`src/rtl/day12_ascii_tokenizer.sv`:
```
// day12_ascii_tokenizer: turns the Day-12 puzzle text (ASCII byte stream) into
// 32-bit tagged tokens (NUM / EOL / ROW / END) on a valid/ready output port.
// Optional build macro: DAY12_TOK_CHECKSUM_EN folds an XOR checksum of every
// emitted token into the low 16 bits of the END token.
module day12_ascii_tokenizer #(
  parameter int unsigned MAX_ROW_BITS = 8,
  parameter bit          CR_IGNORE    = 1'b1
) (
  input  logic        clk,
  input  logic        rst_n,
  input  logic        in_valid,
  input  logic [7:0]  in_byte,
  input  logic        in_last,
  output logic        in_ready,
  output logic        out_valid,
  output logic [31:0] out_data,
  input  logic        out_ready,
  output logic        err_sticky
);

  localparam int unsigned NUM_W  = 29;
  localparam int unsigned ROW_W  = 24;
  localparam int unsigned LEN_W  = 6;
  localparam int unsigned CNT_W  = 30;
  localparam int unsigned ACC_W  = 34;
`ifdef DAY12_TOK_CHECKSUM_EN
  // Only the low 14 bits of the token count are visible in END.
  localparam int unsigned TOK_CNT_W = 14;
`else
  localparam int unsigned TOK_CNT_W = 30;
`endif
  localparam logic [NUM_W-1:0] NUM_SAT = '1;

  typedef enum logic [2:0] {
    S_IDLE,
    S_ACC_NUM,
    S_ACC_ROW,
    S_EMIT_EOL,
    S_FLUSH,
    S_EMIT_END
  } state_e;

  typedef enum logic [1:0] {
    P_NONE,
    P_NUM,
    P_ROW
  } pend_e;

  state_e                 state_q,    state_d;
  pend_e                  pend_q,     pend_d;
  logic [NUM_W-1:0]       acc_q,      acc_d;
  logic [ROW_W-1:0]       row_bits_q, row_bits_d;
  logic [LEN_W-1:0]       row_len_q,  row_len_d;
  logic [TOK_CNT_W-1:0]   tok_cnt_q,  tok_cnt_d;
  logic [CNT_W-1:0]       line_q,     line_d;
  logic                   err_q,      err_d;
  logic                   eol_pend_q, eol_pend_d;
  logic                   end_sent_q, end_sent_d;
  logic                   out_valid_q, out_valid_d;
  logic [31:0]            out_data_q, out_data_d;
`ifdef DAY12_TOK_CHECKSUM_EN
  logic [15:0]            chk_q,      chk_d;
`endif

  logic                   out_free;
  logic                   in_state_ok;
  logic                   accept;
  logic                   is_digit, is_hash, is_dot, is_row, is_sep, is_colon, is_nl, is_cr;
  logic [ACC_W-1:0]       acc_prod;
  logic [NUM_W-1:0]       acc_next;
  logic [CNT_W-1:0]       line_inc;
  logic [31:0]            row_tok, num_tok, pend_tok, flush_tok, eol_tok, end_tok;
  logic                   load_en;
  logic [31:0]            load_tok;

  // Handshake: bytes are taken only when the output register can absorb a token.
  assign out_free    = !out_valid_q || out_ready;
  assign in_state_ok = (state_q == S_IDLE) || (state_q == S_ACC_NUM) || (state_q == S_ACC_ROW);
  assign in_ready    = rst_n && out_free && in_state_ok;
  assign accept      = in_valid && in_ready;

  // Character classes.
  assign is_digit = (in_byte >= 8'h30) && (in_byte <= 8'h39);
  assign is_hash  = (in_byte == 8'h23);
  assign is_dot   = (in_byte == 8'h2E);
  assign is_row   = is_hash || is_dot;
  assign is_colon = (in_byte == 8'h3A);
  assign is_sep   = (in_byte == 8'h20) || (in_byte == 8'h78) || is_colon;
  assign is_nl    = (in_byte == 8'h0A);
  assign is_cr    = (in_byte == 8'h0D);

  // Saturating decimal accumulate; acc_q is zero whenever no number is pending.
  assign acc_prod = ACC_W'(acc_q) * ACC_W'(10) + ACC_W'(in_byte[3:0]);
  assign acc_next = (acc_prod > ACC_W'(NUM_SAT)) ? NUM_SAT : acc_prod[NUM_W-1:0];

  // Candidate token words.
  assign line_inc  = CNT_W'(line_q + 1'b1);
  assign row_tok   = {2'b10, row_len_q, row_bits_q};
  assign num_tok   = {2'b00, 1'b0, acc_q};
  assign pend_tok  = (pend_q == P_ROW) ? row_tok : {2'b00, is_colon, acc_q};
  assign flush_tok = (pend_q == P_ROW) ? row_tok : num_tok;
  assign eol_tok   = {2'b01, line_inc};
`ifdef DAY12_TOK_CHECKSUM_EN
  assign end_tok   = {2'b11, tok_cnt_q, chk_q};
`else
  assign end_tok   = {2'b11, tok_cnt_q};
`endif

  // Next-state, token assembly and output-register load.
  always_comb begin
    state_d     = state_q;
    pend_d      = pend_q;
    acc_d       = acc_q;
    row_bits_d  = row_bits_q;
    row_len_d   = row_len_q;
    tok_cnt_d   = tok_cnt_q;
    line_d      = line_q;
    err_d       = err_q;
    eol_pend_d  = eol_pend_q;
    end_sent_d  = end_sent_q;
    out_valid_d = out_valid_q && !out_ready;
    out_data_d  = out_data_q;
`ifdef DAY12_TOK_CHECKSUM_EN
    chk_d       = chk_q;
`endif
    load_en     = 1'b0;
    load_tok    = '0;

    case (state_q)
      S_IDLE, S_ACC_NUM, S_ACC_ROW: begin
        if (accept) begin
          if (is_digit) begin
            if (pend_q == P_ROW) begin
              load_en  = 1'b1;
              load_tok = row_tok;
            end
            acc_d      = acc_next;
            row_bits_d = '0;
            row_len_d  = '0;
            pend_d     = P_NUM;
            state_d    = S_ACC_NUM;
          end else if (is_row) begin
            if (pend_q == P_NUM) begin
              load_en  = 1'b1;
              load_tok = num_tok;
            end
            if (row_len_q < LEN_W'(MAX_ROW_BITS)) begin
              row_bits_d = row_bits_q | (ROW_W'(is_hash) << row_len_q);
              row_len_d  = LEN_W'(row_len_q + 1'b1);
            end else begin
              err_d = 1'b1;
            end
            acc_d   = '0;
            pend_d  = P_ROW;
            state_d = S_ACC_ROW;
          end else if (is_cr && CR_IGNORE) begin
            state_d = state_q;
          end else begin
            // Separator, newline or illegal byte: close any pending token.
            if (pend_q != P_NONE) begin
              load_en  = 1'b1;
              load_tok = pend_tok;
            end
            acc_d      = '0;
            row_bits_d = '0;
            row_len_d  = '0;
            pend_d     = P_NONE;
            state_d    = S_IDLE;
            if (is_nl) begin
              if (pend_q != P_NONE) begin
                eol_pend_d = 1'b1;
                state_d    = S_EMIT_EOL;
              end else begin
                load_en  = 1'b1;
                load_tok = eol_tok;
                line_d   = line_inc;
              end
            end else if (!is_sep) begin
              err_d = 1'b1;
            end
          end
          if (in_last) begin
            state_d = S_FLUSH;
          end
        end
      end

      S_EMIT_EOL: begin
        if (out_free) begin
          load_en    = 1'b1;
          load_tok   = eol_tok;
          line_d     = line_inc;
          eol_pend_d = 1'b0;
          state_d    = S_IDLE;
        end
      end

      S_FLUSH: begin
        if (out_free) begin
          if (pend_q != P_NONE) begin
            load_en    = 1'b1;
            load_tok   = flush_tok;
            acc_d      = '0;
            row_bits_d = '0;
            row_len_d  = '0;
            pend_d     = P_NONE;
          end else if (eol_pend_q) begin
            load_en    = 1'b1;
            load_tok   = eol_tok;
            line_d     = line_inc;
            eol_pend_d = 1'b0;
          end else begin
            state_d = S_EMIT_END;
          end
        end
      end

      S_EMIT_END: begin
        if (!end_sent_q) begin
          if (out_free) begin
            out_valid_d = 1'b1;
            out_data_d  = end_tok;
            end_sent_d  = 1'b1;
          end
        end else if (out_ready) begin
          // END accepted downstream: start a fresh puzzle.
          tok_cnt_d  = '0;
          line_d     = '0;
          err_d      = 1'b0;
`ifdef DAY12_TOK_CHECKSUM_EN
          chk_d      = '0;
`endif
          end_sent_d = 1'b0;
          state_d    = S_IDLE;
        end
      end

      default: begin
        state_d = S_IDLE;
      end
    endcase

    if (load_en) begin
      out_valid_d = 1'b1;
      out_data_d  = load_tok;
      tok_cnt_d   = TOK_CNT_W'(tok_cnt_q + 1'b1);
`ifdef DAY12_TOK_CHECKSUM_EN
      chk_d       = chk_q ^ load_tok[31:16] ^ load_tok[15:0];
`endif
    end
  end

  // State and datapath registers.
  always_ff @(posedge clk or negedge rst_n) begin
    if (!rst_n) begin
      state_q     <= S_IDLE;
      pend_q      <= P_NONE;
      acc_q       <= '0;
      row_bits_q  <= '0;
      row_len_q   <= '0;
      tok_cnt_q   <= '0;
      line_q      <= '0;
      err_q       <= 1'b0;
      eol_pend_q  <= 1'b0;
      end_sent_q  <= 1'b0;
      out_valid_q <= 1'b0;
      out_data_q  <= '0;
`ifdef DAY12_TOK_CHECKSUM_EN
      chk_q       <= '0;
`endif
    end else begin
      state_q     <= state_d;
      pend_q      <= pend_d;
      acc_q       <= acc_d;
      row_bits_q  <= row_bits_d;
      row_len_q   <= row_len_d;
      tok_cnt_q   <= tok_cnt_d;
      line_q      <= line_d;
      err_q       <= err_d;
      eol_pend_q  <= eol_pend_d;
      end_sent_q  <= end_sent_d;
      out_valid_q <= out_valid_d;
      out_data_q  <= out_data_d;
`ifdef DAY12_TOK_CHECKSUM_EN
      chk_q       <= chk_d;
`endif
    end
  end

  assign out_valid  = out_valid_q;
  assign out_data   = out_data_q;
  assign err_sticky = err_q;

endmodule

```
`config.mk`:
```
export PLATFORM = asap7
export DESIGN_NAME = day12_ascii_tokenizer
export DESIGN_NICKNAME = d
export VERILOG_FILES = /design/src/rtl/day12_ascii_tokenizer.sv
export SDC_FILE = /design/constraint.sdc
export NUM_CORES = 1
export LEC_CHECK = 0
export ABC_AREA = 1
export BUFFER_PORTS_ARGS = -buffer_cell BUFx2_ASAP7_75t_R
export CORE_ASPECT_RATIO = 0.8
export CORE_UTILIZATION = 45
export CORNER = BC
export DETAILED_ROUTE_END_ITERATION = 10
export HOLD_SLACK_MARGIN = 12.0
export PLACE_DENSITY = 0.72
export SYNTH_ARGS = -nofsm -noshare
export SYNTH_HDL_FRONTEND = slang
export SYNTH_SLANG_ARGS = --single-unit
```
`constraint.sdc`:
```
# times in ps, capacitances in fF
create_clock -name clk -period 380 [get_ports clk]
set_input_delay 38 -clock clk [delete_from_list [all_inputs] [get_ports clk]]
set_output_delay 38 -clock clk [all_outputs]
set_load 1 [all_outputs]
```
==> metrics.txt, run 1 <==
routability cong. 0.614; H-tree levels 4; Pre-Repair DR Iteration Count 4; Final setup viols 29; Leak 163 nW; WP data required 422 ps; CTS tree done; Skew-Pair Late Insertion Delay 62 ps; delay-heaviest family, CP simple AND/OR/NAND/NOR gates; Rel. slew slack 0.418; PortBufs 47; Gate power share 0.416; DRC Markers 0; RR Endpoint acc_q[16]$_DFFE_PN0P_; Die Span Y 21.5 µm; pins over their slew limit 0; P&R area growth vs syn 18.5%; Critical Path AT 462 ps; nature of the critical path endpoint flip-flop; status finished with violations; Placed Cells incl. Taps 2221; Starting DRT DRC Count 381; M4 WL 580 µm; R2R setup slack -39 ps; clk_skew 6.25 ps; synthesized area 215 µm²; IO Count 48; Bufs on Longest Clock Path 2; synth top area cells DFFASRHQNx1 (28%), NAND2x1 (8.9%), XOR2x2 (8.3%); Hold Path Class input pin to flip-flop; Post-Route WL 5.06 mm; number of vias per cell 7.54; largest net degree at the start of global routing 82; asr flop ratio synth 1.00; WP buf/inv 6; Hold Crit Endpoint acc_q[2]$_DFFE_PN0P_; Worst path most repeated cell INVx1; ANT cells 0; total power 0.00247 W; share of the synthesized area in the top cell type 0.283; Synth Warn # 1; Tmin final 419 ps; Setup crit start kind flip-flop; Clock Tree Root BUFx8; CTS buffer count 17; switching share of power 0.410; gr usage total 0.106; crit path kind flip-flop to flip-flop; Seq pwr share 0.263; Slew @ Worst Pin 186 ps; register area share after synthesis 0.283; Yosys top cell by area DFFASRHQNx1; Initial Util 0.453; P per Cell Area 9710 mW/mm²; most common cell in the netlist INVx1; share of layout cells above drive strength 1 0.284; Synth Instances 1737; routed vias 17200; HP Start in_byte[2]; Netlist cell types 41; M3 routed WL 2.47 mm; final cell count without fillers 2280; core area 473 µm²; peak supply drop 4.92 mV; Peak Freq 2.38 GHz; M2 wire length 1.95 mm; Layout fillers 2387; RSZ-0062 raised after global routing true; RR Startpoint acc_q[2]$_DFFE_PN0P_; worst r2r path cells 23; vias in the first global route 15000; wire length per cell 2.22 µm; Total Nets Final 2140; clk slew on worst S/H paths 10 ps; CP peak stage delay 53 ps; Max FO, Critical Path 6; Psw 0.00101 W; fin worst setup slack -39.5 ps; Final HPWL DP 3.97 mm; Clock power frac 0.321; cell-internal power 0.00146 W; global-route wire length before repair 7.78 mm; Final TNS setup -1085 ps; Clock Sinks 160; total congestion overflow 0; Max-cap violations 0; crit path max-delay cell type DFFASRHQNx1; FP Rows 72; Yosys reg bits 160; Layout Utilization 0.537; Synth Flop Type DFFASRHQNx1; Avg Inst Size Synth 0.124 µm²; violated checks setup timing; WHS Path Cells 5; die area 569 µm²; endpoints failing hold 0; Die W 26.4 µm; CP cell instances NOR2x1 > INVx1 > AND2x2 > FAx1 > INVx1 > MAJx2 > OAI21x1 > BUFx6f > NOR3x1 > OAI21x1 > NAND2x1 > XOR2x2 > INVx1 > NAND2x1 > NOR2x1 > NAND2x1 > INVx1 > AOI21x1 > NOR2x1 > NAND2x2 > BUFx6f > NOR3x2 > OAI21x1; antenna-violating nets left 0; final period utilization 1.10; Post-synth top cells INVx1 (272), NAND2x1 (218), NOR2x1 (174)
==> worst max-delay path by stage <==
stage / start / end / depth (start not counted)
final: acc_q[2]$_DFFE_PN0P_ / acc_q[16]$_DFFE_PN0P_ / 23
after global routing: acc_q[2]$_DFFE_PN0P_ / acc_q[15]$_DFFE_PN0P_ / 24
after CTS: acc_q[2]$_DFFE_PN0P_ / acc_q[14]$_DFFE_PN0P_ / 21
after detailed placement: acc_q[1]$_DFFE_PN0P_ / acc_q[2]$_DFFE_PN0P_ / 21
after global placement: acc_q[1]$_DFFE_PN0P_ / acc_q[2]$_DFFE_PN0P_ / 21
after floorplan: acc_q[2]$_DFFE_PN0P_ / acc_q[5]$_DFFE_PN0P_ / 23
==> cell usage in the layout, fill, tap and decap left out, types with 67 or more instances in the layout <==
master / n
INVx1: 269
XOR2x2: 111
TIEHIx1: 160
DFFASRHQNx1: 160
NOR2x1: 173
BUFx3: 205
NAND2x1: 213
AO21x1: 90
AND2x2: 67
OAI21x1: 91
==> state kept, by name (all words and copies together), names as in the netlist <==
name,cells
eol_pend_q,1
state_q,3
acc_q,29
out_valid,1
out_data,32
row_bits_q,24
tok_cnt_q,30
line_q,30
err_sticky,1
row_len_q,6
pend_q,2
end_sent_q,1
==> power groups by stage <==
stage / registers [W] / logic (W) / clock network [W]
2_1_floorplan: 0.000644 / 0.000832 / 0
5_1_grt: 0.000657 / 0.00107 / 0.000814
6_report: 0.000651 / 0.00103 / 0.000792
3_5_place_dp: 0.000660 / 0.00101 / 0
4_1_cts: 0.000651 / 0.00102 / 0.000794
3_3_place_gp: 0.000659 / 0.00100 / 0
==> routing by layer <==
layer | vias up | global-route usage | part of all wire
M4 | 78 | 0.0220 | 0.11
M6 | 0 | 0 | 0
M3 | 1164 | 0.212 | 0.49
M7 | - | 0 | 0
M5 | 0 | 0.0125 | 0.011
M2 | 9564 | 0.271 | 0.39
M1 | 6377 | - | -
==> timing repair <==
item | CTS | global route
hold endpoints to repair | 24 | 0
endpoints found under the setup margin | 29 | 29
setup buffers | 10 | 1
gates cloned | 5 | 3
pin swaps | 13 | 7
hold buffers | 8 | 0
gates resized for setup | 30 | 17
==> worst register-to-register path, delay by kind of cell, from the launching register on <==
family	cells	stage delay [ps]
flip-flops	1	53
AO/OA/AOI/OAI	4	50
AND/OR/NAND/NOR	10	144
adder cells (fa/ha/maj)	2	41
XOR/XNOR	1	29
buffers and inverters	6	85
==> logic make-up (layout without fill, tap and decap cells) <==
group	count (synthesis)	count (layout)	synth area share
AOI/OAI and AO/OA	442	442	0.237
xor gates and xnor gates	141	141	0.105
adders and majority gates	6	6	0.00503
buffers and inverters	349	589	0.0846
DFF	160	160	0.283
other	1	160	0.000204
and+or+nand+nor	638	638	0.285
==> through the flow <==
| stage | worst slack, ps | hold WS (ps) | cell area (µm²) |
|---|---|---|---|
| final | -39.5 | 18.9 | 254 |
| after global routing | -59.7 | 17.5 | 254 |
| after CTS | -35.5 | 15.2 | 253 |
| after detailed placement | -39.9 | 39.0 | 242 |
| after global placement | -31.8 | 39.3 | 242 |
| after floorplan | -40.9 | 21.1 | 222 |
==> area by class of cell <==
type / instances / area (µm²) / share of cell area
Timing Repair Buffer: 281 / 25.6 / 0.101
Clock inverter: 7 / 0.554 / 0.00218
Tie cell: 160 / 7.00 / 0.0275
Tap cell: 144 / 4.20 / 0.0165
Multi-Input combinational cell: 1227 / 137 / 0.540
Inverter: 276 / 12.2 / 0.0480
Sequential cell: 160 / 60.7 / 0.238
Clock buffer: 25 / 6.68 / 0.0263
Note: power is estimated with default switching activity, not from simulation.
==> inputs of run 2 (changes only) <==
- ABC_AREA: 1 -> 0
==> run 2 against run 1 <==
  * The run still ends with setup timing unresolved
  * Flip-flop and latch count unchanged
  * Via count decreased by 0.81%
  * Final cell count decreased by 9.0%
  * Wire length decreased by 2.1%
  * Die area decreased by 2.1%
  * Combinational power increased by 78%
  * Largest power group unchanged
==> metrics.txt, run 2 <==
Slew @ Worst Pin 297 ps; routed vias 17000; Bufs on Longest Clock Path 2; pins over their slew limit 0; M4 WL 654 µm; PortBufs 47; CTS tree done; Post-synth top cells INVx1 (161), DFFASRHQNx1 (160), AO21x1 (157); P&R area growth vs syn 13.8%; M2 wire length 1.91 mm; wire length per cell 2.39 µm; Post-Route WL 4.95 mm; FP Rows 71; Rel. slew slack 0.0723; most common cell in the netlist INVx1; Clock Sinks 160; clk_skew 19.9 ps; Die Span Y 21.3 µm; synthesized area 210 µm²; R2R setup slack -40 ps; IO Count 48; vias in the first global route 14800; status finished with violations; Peak Freq 2.38 GHz; Yosys reg bits 160; Clock Tree Root BUFx8; gr usage total 0.107; Max-cap violations 0; crit path kind flip-flop to flip-flop; DRC Markers 0; Area after DPL 229 µm²; Starting DRT DRC Count 507; Critical Path AT 462 ps; Avg Inst Size Synth 0.127 µm²; delay-heaviest family, CP simple AND/OR/NAND/NOR gates; CP cell instances XNOR2x1 > OR2x2 > INVx2 > FAx1 > OR2x2 > OAI22x1 > AO22x2 > OA21x2 > NOR2x1 > XOR2x2 > OR5x1 > OR5x1 > OR5x1 > OA21x2 > BUFx6f > AOI21x1 > AO21x1; Worst path most repeated cell OR5x1; Max FO, Critical Path 9; M3 routed WL 2.34 mm; final cell count without fillers 2074; Hold Path Class input pin to async pin; P per Cell Area 14800 mW/mm²; number of vias per cell 8.22; most frequent cells in the layout INVx1 (160), DFFASRHQNx1 (160), TIEHIx1 (160), AO21x1 (156), OA21x2 (139); die area 557 µm²; Layout Utilization 0.517; core area 462 µm²; nature of the critical path endpoint flip-flop; Final setup viols 29; RR Endpoint acc_q[24]$_DFFE_PN0P_; Layout fillers 2229; Total Nets Final 1936; peak supply drop 6.34 mV; Die W 26.1 µm; Synth Instances 1652; register area share after synthesis 0.289; Netlist cell types 45; Final Hold Slack 8.80 ps; Synth Flop Type DFFASRHQNx1; total congestion overflow 0; H-tree levels 4; Setup crit start kind flip-flop; largest net degree at the start of global routing 106; Pre-Repair DR Iteration Count 4; clk slew on worst S/H paths 13 ps; fin worst setup slack -40.0 ps; CP peak stage delay 49 ps; RR Startpoint acc_q[3]$_DFFE_PN0P_; Skew-Pair Late Insertion Delay 74 ps; violated checks setup timing; endpoints failing hold 0; Final HPWL DP 3.77 mm; synth top area cells DFFASRHQNx1 (29%), OA21x2 (6.8%), AO21x1 (6.5%); Placed Cells incl. Taps 2027; ANT cells 0; post-route cell area 239 µm²; crit path max-delay cell type DFFASRHQNx1; antenna-violating nets left 0; share of the synthesized area in the top cell type 0.289; final period utilization 1.11; Tmin final 420 ps; WP buf/inv 2; Leak 152 nW; RSZ-0062 raised after global routing true; CTS buffer count 17; number of flip-flops in the largest register 32; WP data required 422 ps; worst r2r path cells 17; global-route wire length before repair 7.72 mm; Synth Warn # 1; asr flop ratio synth 1.00; routability cong. 0.617; Initial Util 0.454; share of layout cells above drive strength 1 0.359; Yosys top cell by area DFFASRHQNx1
run 2: cell count changes in the layout (fill, tap and decap cells not counted), moves of 41 or more:
cell | previous run | this run
OA222x2 | 0 | 41
BUFx3 | 205 | 135
XNOR2x2 | 29 | 71
NOR2x1 | 173 | 80
NAND2x1 | 213 | 74
AO21x1 | 90 | 156
XOR2x2 | 111 | 33
INVx1 | 269 | 160
AO22x1 | 50 | 9
OA21x2 | 42 | 139
AO32x1 | 56 | 10
OR3x1 | 0 | 99
run 2: where the power goes:
group	leakage, nW	internal [W]	switching [W]
logic	128	0.000883	0.000950
clock network	6.76	0.000457	0.000326
registers	16.8	0.000744	0.000178
run 2: area by class of cell:
class | instances | area, µm² | area share
Multi-Input combinational cell | 1209 | 133 | 0.556
Sequential cell | 160 | 60.7 | 0.254
Timing Repair Buffer | 210 | 18.7 | 0.0785
Inverter | 161 | 7.06 | 0.0296
Tie cell | 160 | 7.00 | 0.0293
Clock buffer | 19 | 5.61 | 0.0235
Tap cell | 142 | 4.14 | 0.0173
Clock inverter | 13 | 2.86 | 0.0120
run 2: worst max-delay path by stage:
| stage | depth (start not counted) | endpoint | slack, ps | start |
|---|---|---|---|---|
| after floorplan | 19 | acc_q[13]$_DFFE_PN0P_ | -66 | acc_q[3]$_DFFE_PN0P_ |
| after global placement | 17 | acc_q[2]$_DFFE_PN0P_ | -31 | acc_q[3]$_DFFE_PN0P_ |
| after detailed placement | 17 | acc_q[2]$_DFFE_PN0P_ | -35 | acc_q[3]$_DFFE_PN0P_ |
| after CTS | 17 | acc_q[7]$_DFFE_PN0P_ | -36 | acc_q[3]$_DFFE_PN0P_ |
| after global routing | 17 | acc_q[11]$_DFFE_PN0P_ | -51 | acc_q[3]$_DFFE_PN0P_ |
| final | 17 | acc_q[24]$_DFFE_PN0P_ | -40 | acc_q[3]$_DFFE_PN0P_ |
run 2: kinds of logic (layout without fill, tap and decap cells):
| group | count (synthesis) | after routing | share of synthesized area |
|---|---|---|---|
| buffers and inverters | 282 | 403 | 0.0783 |
| XOR/XNOR | 108 | 108 | 0.0829 |
| adder cells (fa/ha/maj) | 15 | 15 | 0.0108 |
| other | 1 | 160 | 0.000209 |
| flip-flops | 160 | 160 | 0.289 |
| AND/OR/NAND/NOR | 511 | 511 | 0.223 |
| AO/OA/AOI/OAI | 575 | 575 | 0.315 |
run 2: worst min-delay path, stage by stage:
cell and delay, ps:
BUFx2 10, BUFx2 11, BUFx3 12, BUFx2 13, BUFx6f 26
run 2: per-stage QoR:
stage / total power (W) / TNS [ps] / setup WS (ps)
floorplan: 0.00245 / -1885 / -65.8
CTS: 0.00352 / -996 / -36.1
detailed placement: 0.00274 / -895 / -34.7
global placement: 0.00272 / -785 / -31.0
global route: 0.00365 / -1386 / -50.6
finish: 0.00354 / -1085 / -40.0
run 2: layer usage:
layer	share of wire	global-route usage
M2	0.39	0.281
M3	0.47	0.203
M4	0.13	0.0303
M5	0.0085	0.0107
M6	0	0
M7	0	0
run 2: what timing repair did:
action                                  4_1_cts  5_1_grt
endpoints found under the setup margin       29       31
hold buffers                                  6        2
setup buffers                                 2        4
endpoints found under the hold margin        41       13
gates cloned                                  1        0
pin swaps                                    12        7
resized for setup                             6        2
==> inputs of run 3 (changes only) <==
==> constraint.sdc (replaced) <==
# times in ps, capacitances in fF
create_clock -name clk -period 380 [get_ports clk]
set_input_delay 19 -clock clk [delete_from_list [all_inputs] [get_ports clk]]
set_output_delay 19 -clock clk [all_outputs]
set_load 1 [all_outputs]
==> run 3 against run 2 <==
  * The run still ends with setup timing unresolved
  * Clock power grew 6.0%
  * Die area is the same
  * Via count grew 0.31%
==> metrics.txt, run 3 (synthesis gave the netlist of run 2 again) <==
status finished with violations; violated checks setup timing; Worst path most repeated cell OR5x1; Max-cap violations 0; Die W 26.1 µm; Gate power share 0.512; Hold Path Class input pin to flip-flop; number of vias per cell 8.21; antenna-violating nets left 0; Starting DRT DRC Count 446; share of layout cells above drive strength 1 0.362; Initial Util 0.454; Rel. slew slack 0.431; RSZ-0062 raised after global routing true; routability cong. 0.611; Skew-Pair Late Insertion Delay 62 ps; Psw 0.00143 W; Total Nets Final 1945; routed vias 17100; Clock Tree Root BUFx8; CTS buffer count 17; Max FO, Critical Path 7; Clock power frac 0.232; Bufs on Longest Clock Path 2; P&R area growth vs syn 13.9%; post-route cell area 239 µm²; Layout Utilization 0.517; largest net degree at the start of global routing 102; ANT cells 0; Final setup viols 29; switching share of power 0.401; fin worst setup slack -35.6 ps; global-route wire length before repair 7.76 mm; CTS tree done; clk slew on worst S/H paths 11 ps; DRC Markers 0; Critical Path AT 458 ps; total power 0.00358 W; Area after DPL 229 µm²; final period utilization 1.09; pins over their slew limit 0; Final Hold Slack 15.9 ps; core area 462 µm²; Final HPWL DP 3.76 mm; WP data required 423 ps; IO Count 48; nature of the critical path endpoint flip-flop; Setup crit start kind flip-flop; most frequent cells in the layout INVx1 (160), DFFASRHQNx1 (160), TIEHIx1 (160), AO21x1 (156), OA21x2 (139); P per Cell Area 15000 mW/mm²; FP Rows 71; crit path kind flip-flop to flip-flop; total congestion overflow 0; vias in the first global route 14900; clk_skew 6.39 ps; CP cell instances XNOR2x1 > OR2x2 > INVx2 > FAx1 > OR2x2 > OAI22x1 > AO22x2 > OA21x2 > NOR2x1 > XOR2x2 > OR5x1 > OR5x1 > OR5x1 > OA21x2 > BUFx6f > OA22x2 > OAI21x1; gr usage total 0.107; Pre-Repair DR Iteration Count 4; number of flip-flops in the largest register 32; CP peak stage delay 48 ps; Clock Sinks 160; peak supply drop 6.76 mV; cell-internal power 0.00214 W; Post-Route WL 4.96 mm; Leak 153 nW; wire length per cell 2.38 µm; crit path max-delay cell type DFFASRHQNx1; Die Span Y 21.3 µm; endpoints failing hold 0; Peak Freq 2.41 GHz; Seq pwr share 0.256; H-tree levels 4; PortBufs 47; Slew @ Worst Pin 182 ps; die area 557 µm²; Tmin final 416 ps
run 3: worst paths after layout:
check / startpoint / end / slack (ps) / depth (start not counted)
max in group asynchronous: rst_n / out_data[18]$_DFFE_PN0P_ / 210 / 6
min in group asynchronous: rst_n / state_q[0]$_DFFE_PN0P_ / 16 / 5
setup reg to reg: acc_q[3]$_DFFE_PN0P_ / acc_q[28]$_DFFE_PN0P_ / -36 / 17
hold reg to reg: line_q[29]$_DFFE_PN0P_ / line_q[29]$_DFFE_PN0P_ / 38 / 1
hold / removal: in_valid / acc_q[2]$_DFFE_PN0P_ / 16 / 5
setup / recovery: acc_q[3]$_DFFE_PN0P_ / acc_q[28]$_DFFE_PN0P_ / -36 / 17
run 3: power by group through the flow:
stage | Combinational (W) | Clock (W) | Sequential [W]
final | 0.00183 | 0.000830 | 0.000917
after global routing | 0.00191 | 0.000858 | 0.000928
after CTS | 0.00183 | 0.000836 | 0.000915
after detailed placement | 0.00180 | 0 | 0.000925
after global placement | 0.00179 | 0 | 0.000922
after floorplan | 0.00155 | 0 | 0.000899
run 3: critical path, delay by kind of cell (launching register included):
family	cells	cell delay, ps
buffers and inverters	2	26
and+or+nand+nor	6	152
AOI/OAI and AO/OA	6	106
xor gates and xnor gates	2	42
adders and majority gates	1	21
DFF	1	48
run 3: timing repair:
| item | CTS | global route |
|---|---|---|
| gates resized for setup | 8 | 0 |
| pin swaps | 8 | 11 |
| cloned | 1 | 0 |
| endpoints found under the hold margin | 77 | 4 |
| hold buffers | 19 | 1 |
| setup endpoints to repair | 29 | 30 |
| setup buffers | 3 | 1 |
run 3: metrics by stage:
| step | setup TNS [ps] | worst slack [ps] | cells |
|---|---|---|---|
| after global placement | -771 | -30.5 | 2026 |
| after floorplan | -1885 | -65.8 | 1811 |
| after CTS | -884 | -33.0 | 2081 |
| after detailed placement | -901 | -34.4 | 2026 |
| after global routing | -1284 | -46.5 | 2083 |
| final | -965 | -35.6 | 2083 |
run 3: area by class of cell:
class / count / area (µm²)
clock buffers: 23 / 6.65
clock inverters: 9 / 1.39
fillers: 2255 / 223
inverters: 161 / 7.06
multi-input cells: 1209 / 133
flip-flops and latches: 160 / 60.7
well taps: 142 / 4.14
tie cells: 160 / 7.00
repair buffers: 219 / 19.4
run 3: routing by layer:
layer / wire [µm] / GRT usage
M7: 0 / 0
M6: 0 / 0
M5: 59 / 0.0131
M4: 626 / 0.0268
M3: 2350 / 0.204
M2: 1920 / 0.281
